## config.mk

```make
export PLATFORM = asap7
export DESIGN_NAME = register_bank_ctx
export DESIGN_NICKNAME = d
export VERILOG_FILES = /design/src/rtl/register_bank_ctx.sv
export SDC_FILE = /design/constraint.sdc
export NUM_CORES = 1
export LEC_CHECK = 0
export ABC_CLOCK_PERIOD_IN_PS = 360
export BUFFER_PORTS_ARGS = -buffer_cell BUFx2_ASAP7_75t_R
export CAP_MARGIN = 20
export CORE_MARGIN = 2
export CORE_UTILIZATION = 50
export CORNER = TC
export CTS_CLUSTER_SIZE = 28
export DETAILED_ROUTE_END_ITERATION = 8
export PLACE_DENSITY_LB_ADDON = 0.3
export SYNTH_ARGS = -nofsm -noshare
export SYNTH_HDL_FRONTEND = slang
export SYNTH_SLANG_ARGS = --single-unit
```

## constraint.sdc

```tcl
# times in ps, capacitances in fF
create_clock -name clk -period 360 [get_ports clk]
set_clock_uncertainty 20 [all_clocks]
set_input_delay 72 -clock clk [delete_from_list [all_inputs] [get_ports clk]]
set_output_delay 72 -clock clk [all_outputs]
set_load 0.5 [all_outputs]
```

## src/rtl/register_bank_ctx.sv

```systemverilog
// Multi-entry register bank with one shadow bank. It has two combinational read ports and one write port.
// A handshaked engine copies one entry per cycle between the main bank and the shadow bank.
module register_bank_ctx #(
  parameter int WIDTH    = 8,
  parameter int DEPTH    = 8,
  parameter int ZERO_REG = 1
) (
  input  logic                                        clk,
  input  logic                                        rst,
  input  logic                                        wr_en,
  input  logic [((DEPTH > 1) ? $clog2(DEPTH) : 1)-1:0] wr_addr,
  input  logic [WIDTH-1:0]                            wr_data,
  input  logic                                        clr,
  input  logic [((DEPTH > 1) ? $clog2(DEPTH) : 1)-1:0] rd_addr_a,
  output logic [WIDTH-1:0]                            rd_data_a,
  input  logic [((DEPTH > 1) ? $clog2(DEPTH) : 1)-1:0] rd_addr_b,
  output logic [WIDTH-1:0]                            rd_data_b,
  input  logic                                        ctx_req,
  input  logic                                        ctx_op,
  output logic                                        ctx_busy,
  output logic                                        ctx_done
);

  localparam int              AW      = (DEPTH > 1) ? $clog2(DEPTH) : 1;
  localparam logic [AW:0]     DEPTH_L = (AW+1)'(DEPTH);
  localparam logic [AW-1:0]   LAST    = AW'(DEPTH - 1);

  typedef enum logic [1:0] {
    S_IDLE = 2'd0,
    S_COPY = 2'd1,
    S_DONE = 2'd2
  } state_t;

  state_t            state_q, state_d;
  logic [AW-1:0]     idx_q, idx_d;
  logic              op_q, op_d;
  logic [WIDTH-1:0]  main_q   [DEPTH];
  logic [WIDTH-1:0]  main_d   [DEPTH];
  logic [WIDTH-1:0]  shadow_q [DEPTH];
  logic [WIDTH-1:0]  shadow_d [DEPTH];
  logic              wr_ok;
  logic              bypass;

  // An address is writable if it lies in range and is not the hard-wired zero entry.
  // Reads return 0 for exactly the addresses that are not writable.
  function automatic logic writable(input logic [AW-1:0] a);
    return ({1'b0, a} < DEPTH_L) && !((ZERO_REG != 0) && (a == '0));
  endfunction

  assign wr_ok  = wr_en && writable(wr_addr);
  assign bypass = (state_q == S_IDLE) && wr_ok && !clr;

  always_comb begin
    rd_data_a = '0;
    if (writable(rd_addr_a)) begin
      rd_data_a = (bypass && (rd_addr_a == wr_addr)) ? wr_data : main_q[rd_addr_a];
    end
  end

  always_comb begin
    rd_data_b = '0;
    if (writable(rd_addr_b)) begin
      rd_data_b = (bypass && (rd_addr_b == wr_addr)) ? wr_data : main_q[rd_addr_b];
    end
  end

  assign ctx_busy = (state_q == S_COPY);
  assign ctx_done = (state_q == S_DONE);

  always_comb begin
    state_d = state_q;
    idx_d   = idx_q;
    op_d    = op_q;
    case (state_q)
      S_IDLE: begin
        if (ctx_req) begin
          state_d = S_COPY;
          idx_d   = '0;
          op_d    = ctx_op;
        end
      end
      S_COPY: begin
        if (idx_q == LAST) begin
          state_d = S_DONE;
        end else begin
          idx_d = idx_q + 1'b1;
        end
      end
      S_DONE:  state_d = S_IDLE;
      default: state_d = S_IDLE;
    endcase
  end

  // Host write or clear happens only in IDLE. The copy engine owns the bank while it is busy.
  always_comb begin
    main_d   = main_q;
    shadow_d = shadow_q;
    case (state_q)
      S_IDLE: begin
        if (clr) begin
          for (int i = 0; i < DEPTH; i++) main_d[i] = '0;
        end else if (wr_ok) begin
          main_d[wr_addr] = wr_data;
        end
      end
      S_COPY: begin
        if (!op_q) begin
          shadow_d[idx_q] = main_q[idx_q];
        end else if (writable(idx_q)) begin
          main_d[idx_q] = shadow_q[idx_q];
        end
      end
      default: ;
    endcase
  end

  always_ff @(posedge clk or negedge rst) begin
    if (!rst) begin
      state_q <= S_IDLE;
      idx_q   <= '0;
      op_q    <= 1'b0;
      for (int i = 0; i < DEPTH; i++) begin
        main_q[i]   <= '0;
        shadow_q[i] <= '0;
      end
    end else begin
      state_q  <= state_d;
      idx_q    <= idx_d;
      op_q     <= op_d;
      main_q   <= main_d;
      shadow_q <= shadow_d;
    end
  end

endmodule

```

# Word-level counts from Yosys, hierarchy flattened
# Index checks and enable logic that the tools add are counted.
dict set report op_classes {
  muxes 34
  n_addsub 1
  n_reduce_logical 20
  bitwise 5
  n_eq_ne 11
  n_lt_le_gt_ge 6
}
# op n
set ops {}
lappend ops {{2-to-1 mux 64 bit} 4}
lappend ops {{bitwise mux 64 bit} 3}
lappend ops {{case mux 64 bit (2 select lines)} 1}
lappend ops {{2-to-1 mux 8 bit} 14}
lappend ops {{binary-select mux 8 bit (select 3 bit)} 4}
lappend ops {{demux 8 bit (select 3 bit)} 2}
lappend ops {{>= comparator 4 bit, second input constant} 4}
lappend ops {{inverter 3 -> 4 bit} 4}
lappend ops {{logical NOT 3 bit} 4}
lappend ops {{< comparator 4 x 1 -> 1 bit, second input constant} 2}
lappend ops {{logical AND 1 bit} 7}
lappend ops {{== test 3 bit} 2}
lappend ops {{2-to-1 mux 3 bit} 2}
lappend ops {{!= test 2 bit, second input constant} 3}
lappend ops {{case mux 3 bit (2 select lines)} 1}
lappend ops {{AND reduction 2 bit} 3}
lappend ops {{2-to-1 mux 2 bit} 2}
lappend ops {{!= test 2 x 1 -> 1 bit, second input constant} 2}
lappend ops {{case mux 2 bit (2 select lines)} 1}
lappend ops {{AND reduction 4 bit} 1}
lappend ops {{adder 3 x 1 -> 3 bit, second input constant} 1}
lappend ops {{== test 3 bit, second input constant} 1}
lappend ops {{!= test 3 bit, second input constant} 1}
lappend ops {{AND reduction 3 bit} 1}
lappend ops {{6 further kinds} 7}
dict set report word_totals {
  in_bits 23
  wordCells 96
  register_bits 134
  out_inout_bits 18
}

# Logic depth before layout (Yosys ltp)
# Gate-level depths: netlist (run 1).
dict set report depth {
  depth_word 9
  ltp_mapped 9
  ltp_nobuf 6
}

# Worst setup path after synthesis (run 1)
# No wires, ideal clock.
dict set report synth_path {
  path_kind {input to output}
  startpoint {input wr_addr[0] (netlist name)}
  endpoint {output rd_data_a[2]}
  path_buffers 2
  stages 7
  required_time_ps 268.0
  setup_slack_ps -1.1
  t_arrival_ps 269.1
  cell_sequence {BUFx6f > XOR2x1 > OR3x1 > OR3x1 > BUFx6f > OA211x2 > OA21x2}
}
dict set report synth_between {
  elab_chain_cells 8
  word_cells_on_any_way 9
  classes_between {eq/ne (1); mux (2); reduce/logical (6)}
}
# item line
set synth_rtl {}
lappend synth_rtl {{start, declared} 11} ;# input logic [((DEPTH > 1) ? $clog2(DEPTH) : 1)-1:0] wr_addr,
lappend synth_rtl {{logical NOT 3 bit} 47} ;# return ({1'b0, a} < DEPTH_L) && !((ZERO_REG != 0) && (a == '0));
lappend synth_rtl {{logical NOT 1 bit} 47}
lappend synth_rtl {{logical AND 1 bit} 50} ;# assign wr_ok = wr_en && writable(wr_addr);
lappend synth_rtl {{logical AND 1 bit (2 in series)} 51} ;# assign bypass = (state_q == S_IDLE) && wr_ok && !clr;
lappend synth_rtl {{logical AND 1 bit (*)} 56} ;# rd_data_a = (bypass && (rd_addr_a == wr_addr)) ? wr_data : main_q[rd_addr_a];
lappend synth_rtl {{2-to-1 mux 8 bit (*)} 56}
lappend synth_rtl {{2-to-1 mux 8 bit (*)} 55} ;# if (writable(rd_addr_a)) begin
lappend synth_rtl {{end, declared} 15} ;# output logic [WIDTH-1:0] rd_data_a,
# Every way passes the cells marked *; elsewhere a longest branch is shown, timed or not.

# Worst setup path in the final report (run 1)
dict set report layout_path {
  startpoint {register state_q[1]}
  endpoint {output rd_data_a[4]}
}
dict set report layout_between {
  elab_chain_cells 6
}
# item line
set layout_rtl {}
lappend layout_rtl {{start, declared} 34} ;# state_t state_q, state_d;
lappend layout_rtl {{start signal, assigned} 127} ;# state_q <= state_d;
lappend layout_rtl {{logical NOT 2 bit} 51}
lappend layout_rtl {{logical AND 1 bit (2 in series)} 51}
lappend layout_rtl {{logical AND 1 bit} 56}
lappend layout_rtl {{2-to-1 mux 8 bit} 56}
lappend layout_rtl {{2-to-1 mux 8 bit} 55}
# No other way between the ends.

==> results of run 1 <==
## state kept, by name, indices dropped and copies added (netlist names)
signal and count:
idx_q 3, main_q 64, op_q 1, shadow_q 64, state_q 2
## worst min path at each step
stage,from,cells past startpoint,end
floorplan,rst,0,idx_q[0]$_DFFE_PN0P_
global placement,main_q[30]$_DFFE_PN0P_,1,main_q[30]$_DFFE_PN0P_
detailed placement,main_q[30]$_DFFE_PN0P_,1,main_q[30]$_DFFE_PN0P_
CTS,rst,2,main_q[10]$_DFFE_PN0P_
global route,ctx_op,3,op_q$_DFFE_PN0P_
finish,ctx_op,3,op_q$_DFFE_PN0P_
## cells in the final DEF, fill, tap and decap left out, types with 3 or more instances in the layout
cell type    instances
TIEHIx1            134
BUFx10              17
OR3x1               24
AND2x2              60
OR4x1               36
AND3x1              14
OA211x2             63
OA21x2             109
AND4x1              27
INVx1               52
NAND2x2              3
OR2x2                7
AOI21x1             56
XOR2x2               4
OAI21x1              4
OAI22x1              8
OA22x2              19
INVx4                3
BUFx2               27
DFFASRHQNx1        134
BUFx3               85
AO221x1              9
AOI22x1             10
NOR2x1              24
INVx5                4
AO31x2               3
AO21x1              74
INVx6                3
NAND2x1            150
BUFx6f              15
AOI211x1             4
OA222x2             12
## area by class of cell
class                           count  share of cell area, %
Multi-Input combinational cell    738                   49.0
Sequential cell                   134                   32.4
Timing Repair Buffer              128                   7.66
Tie cell                          134                   3.74
Clock buffer                       21                   2.46
Tap cell                          120                   2.23
Inverter                           56                   1.66
Clock inverter                     11                  0.855
## synth_stat cells (3+ instances only)
library cell,instances
NAND2x1,151
DFFASRHQNx1,134
OA21x2,109
AO21x1,74
OA211x2,63
AND2x2,60
BUFx2,59
AOI21x1,56
INVx1,52
OR4x1,36
AND4x1,27
OR3x1,25
NOR2x1,24
OA22x2,19
BUFx3,15
AND3x1,14
OA222x2,12
AOI22x1,10
AO221x1,9
OAI22x1,8
OR2x2,8
BUFx6f,7
BUFx4f,6
AOI211x1,4
OAI21x1,4
XOR2x2,4
AO31x2,3
INVx2,3
## power by group
group,switching [mW],internal (mW)
clock network,0.200,0.236
registers,0.219,0.766
logic,0.945,0.846
total,1.36,1.85
## through the flow
stage                     total power, mW  setup TNS (ps)  utilization (%)  cell area [µm²]  setup WS [ps]
after floorplan                      2.42               0                -              144          0.305
after global placement               2.71            -173             56.0              150          -15.9
after detailed placement             2.72            -197             56.0              150          -16.6
after CTS                            3.18            -741             58.4              156          -53.1
after global routing                 3.31            -919             58.6              157          -65.2
final                                3.21            -756             58.6              157          -54.5
## repair_timing
item	CTS	global route
setup buffers	9	3
resized for setup	20	8
hold endpoints to repair	48	6
pin swaps	30	11
gates cloned	0	0
endpoints found under the setup margin	17	18
hold buffers	2	1
## cell families (layout without fill, tap and decap cells)
family / count (synthesis) / in the layout
AO/OA/AOI/OAI: 377 / 377
AND/OR/NAND/NOR: 355 / 355
buffers and inverters: 144 / 216
flip-flops: 134 / 134
XOR/XNOR: 6 / 6
other: 1 / 134
## routing by layer
metal / up-vias / global-route usage, %
M5: 4 / 1.93
M7: - / 0
M6: 0 / 0
M2: 6048 / 25.0
M3: 960 / 20.0
M1: 3887 / -
M4: 66 / 2.41
## critical path, delay by kind of cell (launching register included)
family                 cells  cell delay (ps)
AO/OA/AOI/OAI              1               23
flip-flops                 1               65
buffers and inverters      2               42
AND/OR/NAND/NOR            4              104
==> impl_results.md, run 1 <==
- Area Growth Syn to Fin: 14.1%
- Complex-gate fraction of the synthesized area: 31.4%
- Reg clk slew, reported paths: between 15 and 20 ps
- Most frequent CP cell: BUFx3
- Syn Area/Cell: ~0.14 µm²
- IO Port Bufs: 40
- Cell taking the most area after synthesis: DFFASRHQNx1
- Cell variety after synth: 43
- Post-Synthesis Cells: about 1k
- Worst slew pin tran: approximately 150 ps
- Drt drc: 0
- Largest family of logic cells by synthesized area: compound AO/OA/AOI/OAI gates
- Root Driver: BUFx4
- R2r startpoint: state_q[0]$_DFFE_PN0P_
- R2R cell count: 7
- Wire length on M4: 504 µm
- Hold WC Path Type: input pin to flip-flop
- P per Cell Area: 20500 nW/µm²
- Total CTS buffers: 17
- Hold Slack: 7.95 ps
- Sequential share of the synthesized area: 36.9%
- Post-Route WL: approximately 3.7 mm
- Relative slew slack: 52.9%
- Hold violation count in the final report: 0
- Clock Sinks: 134
- H-tree Lvls: 4
- Slowest-stage cell, CP: DFFASRHQNx1
- Largest net degree at the start of global routing: 53
- FF-to-FF End: main_q[0]$_DFFE_PN0P_
- ANT cells: 0
- Final non-filler cell total: 1342
- RSZ-0062 raised after global routing: yes
- Worst setup path startpoint: state_q[1]$_DFFE_PN0P_
- NumNets Final: about 1.2k
- Filler Cells Inserted: approximately 1.4k
- Rows: 60
- Setup crit end: rd_data_a[4]
- Largest stage delay, worst path: 65 ps
- Total GRT Usage: around 10%
- Tcrit/Tclk final: 115%
- Synth top area share: 36.9%
- Area share of fa/ha/maj cells after synthesis: 0%
- Sequential cell area: 50.8 µm²
- YS warnings: 1
- Drt pass-1 iters: 4
- # Max-Cap Violations: 0
- Leak pwr: 111 nW
- CTS max path bufs: 2
- Starting Density: 51.4%
- Chip Height: a little over 20 µm
- M3 wire len: between 1.5 and 2 mm
- Failing checks: negative setup slack
- Critical Path RT: 268 ps
- Maximum vdd drop: approximately 8.9 mV
- R2r setup slk: 12 ps
- Via density: 8.17
- Max Used Layer: M6
- Status: finished, violations left
- Ports: 41
- Critical path class: flip-flop to primary output
- Xor/xnor share of the synthesized area: 0.721%
- Vias in the first global route: about 9k
- Global placement routability congestion: 0.624
- Synth Cell Area: approximately 140 µm²
- Routed via count: about 11k
- M2 wire length: 1.31 mm
- Multi-input logic area: approximately 77 µm²
- Pins over their slew limit: 0
- Worst-Skew Late Latency: 87 ps
- Inst Count DP: between 1k and 1.5k
- DP HPWL: 2.76 mm
- WL per Instance: 2.74 µm
- Worst Setup End Kind: primary output
- Crit Path Max Fanout: 6
- First-pass GRT wire length: 5.42 mm
- CTS tree: built
- Die W: 20.6 µm
- Global route overflow: 0
- Endpoints failing setup: 16
- Crit path DAT: 322 ps
- DR iter-0 viols: between 400 and 500
- CP Launch Type: flip-flop
- Synthesis-stage register bit count: about 130
- Die area: 424 µm²
- Async SR Flop Fraction: 100%
- Synth Flop Type: DFFASRHQNx1
- Core area: around 270 µm²
- Tmin final: 414 ps
- Setup WS post-layout: -54.5 ps
- Synth top area cells: DFFASRHQNx1 (37%), NAND2x1 (9.6%), OA21x2 (8.1%)
- Fraction of final layout cells sized beyond drive strength 1: 37.2%
- CP Cell Sequence: NAND2x1 -> OR2x6 -> OR3x1 -> BUFx3 -> AND3x1 -> OA21x2 -> BUFx3
- Max Clk Rate: about 2400 MHz
- Antenna viol nets, final: 0
- Simple-gate share of the synthesized area: between 20% and 30%
No activity file was read; power rests on OpenSTA's default activity.
==> run 2, diff against run 1 <==
--- a/config.mk
+++ b/config.mk
@@ -13,6 +13,7 @@
 export CORNER = TC
 export CTS_CLUSTER_SIZE = 28
 export DETAILED_ROUTE_END_ITERATION = 8
+export GPL_TIMING_DRIVEN = 0
 export PLACE_DENSITY_LB_ADDON = 0.3
 export SYNTH_ARGS = -nofsm -noshare
 export SYNTH_HDL_FRONTEND = slang
==> run 2 against run 1 <==
The run still ends with negative setup slack unresolved. Register-to-register slack lost 5 ps. Via count grew 0.67%. Sequential cell count unchanged. Cell count increased by 1.2%. Routed wire length up 3.4%. Maximum frequency fell by 4.6%. Die area stayed put. Clock power grew 3%. Critical endpoint is now rd_data_a[2].
==> impl_results.md, run 2 (synthesis gave the netlist of run 1 again) <==
- First-pass GRT wire length: 5.63 mm (+4.0%)
- Die W: 20.6 µm (unchanged)
- CP Cell Sequence: BUFx6f -> NAND2x2 -> OR2x6 -> OR3x1 -> OA211x2 -> OA21x2 -> BUFx3
- Maximum vdd drop: 10.5 mV (+18%)
- Most frequent cells in the layout: NAND2x1 (149), DFFASRHQNx1 (134), TIEHIx1 (134)
- Final non-filler cell total: 1358 (+1.2%)
- Total CTS buffers: 17 (unchanged)
- Drt drc: 0 (unchanged)
- Via density: 8.13 (-0.52%)
- H-tree Lvls: 4 (unchanged)
- Largest stage delay, worst path: 64 ps (about the same)
- Tcrit/Tclk final: 121% (+5.6 points)
- Pins over their slew limit: 0 (unchanged)
- P per Cell Area: 20600 nW/µm² (+0.59%)
- Most common cell after layout, fill and taps aside: NAND2x1
- Pwr Total: 3.28 mW (+2.2%)
- Reg clk slew, reported paths: 18 ps (+3 ps)
- Tmin final: 435 ps (+20.1 ps)
- CP Launch Type: flip-flop
- Relative slew slack: 61.8% (+8.9 points)
- Die area: 424 µm² (unchanged)
- TNS Setup: -1123 ps (-367 ps)
- Filler Cells Inserted: 1426 (+1.9%)
- Root Driver: BUFx4
- DP HPWL: 2.91 mm (+5.5%)
- CTS max path bufs: 2 (unchanged)
- Endpoints failing setup: 16 (unchanged)
- CTS tree: built
- Antenna viol nets, final: 0 (unchanged)
- Status: finished, violations left
- Routed via count: 11.0k (+0.67%)
- Worst slew pin tran: 122 ps (-28.4 ps)
- Ports: 41 (unchanged)
- Inst Count DP: 1306 (+0.85%)
- WL per Instance: 2.80 µm (+2.2%)
- Area post-placement: 150 µm² (+0.41%)
- Failing checks: negative setup slack
- RSZ-0062 raised after global routing: yes
- Hold WC Path Type: input pin to async pin
- DR iter-0 viols: 422 (-5.6%)
- Biggest regs: main_q x64, shadow_q x64, idx_q x3
- Global route overflow: 0 (unchanged)
- Setup WS post-layout: -74.5 ps (-20.1 ps)
- Worst Setup End Kind: primary output
- Worst-Skew Late Latency: 88 ps (about the same)
- R2R cell count: 10 (+3)
- Drt pass-1 iters: 4 (unchanged)
- NumNets Final: 1248 (+1.3%)
- Largest net degree at the start of global routing: 58 (+9.4%)
- Wire length on M4: 537 µm (+6.5%)
- Max Clk Rate: 2300 MHz (-4.6%)
- Final instance area: 159 µm² (+1.6%)
- Leak pwr: 113 nW (+2.1%)
- R2r startpoint: state_q[0]$_DFFE_PN0P_
- Post-Route WL: 3.81 mm (+3.4%)
- Critical Path RT: 268 ps (about the same)
- Hold violation count in the final report: 0 (unchanged)
- Crit path DAT: 343 ps (+20 ps)
- Area Growth Syn to Fin: 15.9%
- Chip Height: 20.6 µm (unchanged)
- Fraction of final layout cells sized beyond drive strength 1: 38.2% (+1.1 points)
- Rows: 60 (unchanged)
- Hold Slack: 7.93 ps (-0.0217 ps)
- R2r setup slk: 7 ps (-5 ps)
- Layout Utilization: 59.6% (+0.95 points)
- Clock Sinks: 134 (unchanged)
- Vias in the first global route: 9609 (+4.3%)
- Global placement routability congestion: 0.643 (+2.9%)
- M2 wire length: 1.28 mm (-2.8%)
- Crit Path Max Fanout: 4 (-2)
- Total GRT Usage: 10.5% (+0.41 points)
- Critical path class: flip-flop to primary output
- Core area: 268 µm² (unchanged)
- ANT cells: 0 (unchanged)
- FF-to-FF End: shadow_q[61]$_DFFE_PN0P_
- Starting Density: 51.4% (unchanged)
- IO Port Bufs: 34 (-15%)
- # Max-Cap Violations: 0 (unchanged)
- M3 wire len: 1.86 mm (+4.3%)
- Slowest-stage cell, CP: DFFASRHQNx1
- Place WS: -40.4 ps (-23.8 ps)
-- run 2: cell count changes in the layout (fill, tap and decap cells not counted), moves of 3 or more --
cell | before | now
INVx5 | 4 | 1
BUFx4f | 0 | 6
BUFx3 | 85 | 40
BUFx2 | 27 | 78
-- run 2: timing repair --
action | 4_1_cts | 5_1_grt
hold buffers | 3 | 1
endpoints found under the hold margin | 22 | 1
setup buffers | 11 | 6
pin swaps | 23 | 6
endpoints found under the setup margin | 26 | 34
gates resized for setup | 30 | 3
-- run 2: power by group --
group          internal [mW]  switching (mW)  leakage (nW)
logic                  0.880           0.955          82.0
clock network          0.231           0.221          7.37
registers              0.766           0.231          23.8
total                   1.88            1.41           113
-- run 2: how the worst max path moves through the flow --
stage / start / to / cells after the start
after floorplan: wr_addr[2] / rd_data_a[2] / 7
after global placement: rd_addr_b[0] / rd_data_b[0] / 9
after detailed placement: rd_addr_b[0] / rd_data_b[0] / 9
after CTS: state_q[1]$_DFFE_PN0P_ / rd_data_b[6] / 8
after global routing: state_q[1]$_DFFE_PN0P_ / rd_data_b[4] / 8
final: state_q[1]$_DFFE_PN0P_ / rd_data_a[2] / 7
-- run 2: worst max-delay path, delay by kind of cell, from the launching register on --
family | cells | cell delay, ps
flip-flops | 1 | 64
AO/OA/AOI/OAI | 2 | 70
buffers and inverters | 2 | 40
AND/OR/NAND/NOR | 3 | 80
-- run 2: routing by layer --
metal,share of wire [%],GRT usage (%),vias up
M3,49,21.1,873
M4,14,3.08,77
M5,3.2,2.91,5
M2,34,24.3,6162
M1,-,-,3919
M7,0.11,0,-
M6,0.13,0,2
-- run 2: cell type report --
| class | count | area, µm² | area share, % |
|---|---|---|---|
| multi-input combinational | 738 | 77.1 | 48.4 |
| sequential | 134 | 50.8 | 31.9 |
| buffer | 87 | 7.58 | 4.75 |
| tie | 134 | 5.86 | 3.68 |
| timing repair buffer | 57 | 5.83 | 3.66 |
| clock buffer | 18 | 3.54 | 2.22 |
| tap | 120 | 3.50 | 2.19 |
| clock inverter | 14 | 2.64 | 1.66 |
| inverter | 56 | 2.58 | 1.62 |
==> run 3, diff against run 2 <==
--- a/config.mk
+++ b/config.mk
@@ -9,7 +9,7 @@
 export BUFFER_PORTS_ARGS = -buffer_cell BUFx2_ASAP7_75t_R
 export CAP_MARGIN = 20
 export CORE_MARGIN = 2
-export CORE_UTILIZATION = 50
+export CORE_UTILIZATION = 25
 export CORNER = TC
 export CTS_CLUSTER_SIZE = 28
 export DETAILED_ROUTE_END_ITERATION = 8
==> run 3 against run 2 <==
The flow still finishes with violations (negative setup slack). Critical path type unchanged. Critical endpoint unchanged. Core utilization is 30 points lower. Sequential share of layout area is 0.38 points lower. Global-route usage is 3.8 points lower. Largest power group unchanged.
==> impl_results.md, run 3 (synthesis gave the netlist of run 1 again) <==
- Failing checks: negative setup slack
- Worst Setup End Kind: primary output
- DR iter-0 viols: 262 (-38%)
- CP Launch Type: flip-flop
- Relative slew slack: 68.8% (+7.0 points)
- Status: finished, violations left
- First-pass GRT wire length: 6.21 mm (+10%)
- Starting Density: 25.3% (-26 points)
- Hold violation count in the final report: 0 (unchanged)
- Die area: 754 µm² (+78%)
- Biggest regs: main_q x64, shadow_q x64, idx_q x3
- M2 wire length: 1.74 mm (+37%)
- Critical path class: flip-flop to primary output
- Fraction of final layout cells sized beyond drive strength 1: 38.3% (+0.050 points)
- Crit path DAT: 332 ps (-10 ps)
- CTS max path bufs: 2 (unchanged)
- Reg clk slew, reported paths: 13 ps (-5 ps)
- Clock Sinks: 134 (unchanged)
- Setup WS post-layout: -64.5 ps (+10.1 ps)
- Pwr Total: 3.42 mW (+4.1%)
- Via density: 7.85 (-3.4%)
- IO Port Bufs: 34 (unchanged)
- Place WS: -55.7 ps (-15.3 ps)
- CTS tree: built
- Endpoints failing setup: 16 (unchanged)
- DP HPWL: 3.33 mm (+14%)
- Drt drc: 0 (unchanged)
- Root Driver: BUFx8
- Leak pwr: 116 nW (+2.1%)
- Critical Path RT: 268 ps (about the same)
- Maximum vdd drop: 6.05 mV (-42%)
- R2R cell count: 7 (-3)
- Ports: 41 (unchanged)
- NumNets Final: 1251 (+0.24%)
- # Max-Cap Violations: 0 (unchanged)
- Tmin final: 424 ps (-10.1 ps)
- R2r startpoint: idx_q[2]$_DFFE_PN0P_
- Die W: 27.5 µm (+33%)
- Chip Height: 27.5 µm (+33%)
- Total GRT Usage: 6.76% (-3.8 points)
- Pins over their slew limit: 0 (unchanged)
- FF-to-FF End: main_q[26]$_DFFE_PN0P_
- Total CTS buffers: 17 (unchanged)
- Inst Count DP: 1358 (+4.0%)
- H-tree Lvls: 4 (unchanged)
- Drt pass-1 iters: 4 (unchanged)
- Worst Hold End: op_q$_DFFE_PN0P_
- Largest net degree at the start of global routing: 55 (-5.2%)
- WL per Instance: 3.10 µm (+11%)
- P per Cell Area: 21200 nW/µm² (+2.8%)
- Rows: 86 (+43%)
- Final non-filler cell total: 1411 (+3.9%)
- Crit Path Max Fanout: 5 (+1)
- Post-Route WL: 4.38 mm (+15%)
- Hold Startpoint: ctx_op
- Worst slew pin tran: 100 ps (-22.3 ps)
- Wire length on M4: 388 µm (-28%)
- R2r setup slk: 14 ps (+7 ps)
- M3 wire len: 2.14 mm (+15%)
- ANT cells: 0 (unchanged)
- Most frequent cells in the layout: NAND2x1 (149), DFFASRHQNx1 (134), TIEHIx1 (134)
- Vias in the first global route: 9469 (-1.5%)
- RSZ-0062 raised after global routing: yes
- Max Clk Rate: 2360 MHz (+2.4%)
- Routed via count: 11.1k (+0.37%)
- Most common cell after layout, fill and taps aside: NAND2x1
- Area Growth Syn to Fin: 17.3%
- Worst-Skew Late Latency: 81 ps (-7 ps)
- Hold WC Path Type: input pin to flip-flop
- Worst Hold Depth: 3
- Global route overflow: 0 (unchanged)
- Tcrit/Tclk final: 118% (-2.8 points)
- Global placement routability congestion: 0.562 (-13%)
- Antenna viol nets, final: 0 (unchanged)
- Core area: 543 µm² (+100%)
## run 3: how the worst max path moves through the flow
stage / startpoint / endpoint / slack [ps] / cells after the start
final: state_q[1]$_DFFE_PN0P_ / rd_data_a[2] / -64 / 7
after detailed placement: rd_addr_b[0] / rd_data_b[0] / -56 / 9
after global placement: rd_addr_b[0] / rd_data_b[0] / -55 / 9
after floorplan: wr_addr[2] / rd_data_a[2] / 0.3 / 7
after CTS: state_q[1]$_DFFE_PN0P_ / rd_data_a[2] / -69 / 8
after global routing: state_q[1]$_DFFE_PN0P_ / rd_data_a[2] / -74 / 7
## run 3: cell type report
class | count | area, µm²
sequential | 134 | 50.8
clock inverter | 12 | 0.991
clock buffer | 18 | 5.48
multi-input combinational | 738 | 77.1
buffer | 86 | 7.55
tap | 172 | 5.02
inverter | 56 | 2.58
timing repair buffer | 61 | 5.99
fill | 2513 | 382
tie | 134 | 5.86
## run 3: routing by layer
metal / part of all wire, % / GRT usage [%] / vias up
M7: 0 / 0 / -
M6: 0 / 0 / 0
M5: 2.4 / 1.45 / 0
M4: 8.9 / 1.81 / 69
M3: 49 / 13.6 / 721
M2: 40 / 15.9 / 6367
M1: - / - / 3922
## run 3: through the flow
| stage | TNS (ps) | hold WS [ps] | util, % | instance area [µm²] |
|---|---|---|---|---|
| after floorplan | 0 | 30.8 | - | 144 |
| after global placement | -593 | 38.6 | 27.8 | 151 |
| after detailed placement | -595 | 38.4 | 28.0 | 152 |
| after CTS | -998 | 7.67 | 29.6 | 161 |
| after global routing | -1098 | 9.20 | 29.7 | 161 |
| final | -944 | 11.0 | 29.7 | 161 |
## run 3: worst max-delay path, cell delays in order, from the launching register on
cell and delay [ps]:
DFFASRHQNx1 63, BUFx6f 23, NAND2x2 9, OR2x6 28, OR3x1 42, OA211x2 43, OA21x2 24, BUFx3 17
## run 3: timing repair
action,CTS,global route
setup buffers,13,8
pin swaps,10,2
gates resized for setup,20,3
endpoints found under the setup margin,46,23
hold buffers,4,0
endpoints found under the hold margin,28,0
gates cloned,0,0
## run 3: where the power goes
| part | total, mW | internal, mW | switching, mW |
|---|---|---|---|
| logic | 1.86 | 0.883 | 0.977 |
| clock network | 0.551 | 0.337 | 0.214 |
| registers | 1.01 | 0.769 | 0.238 |
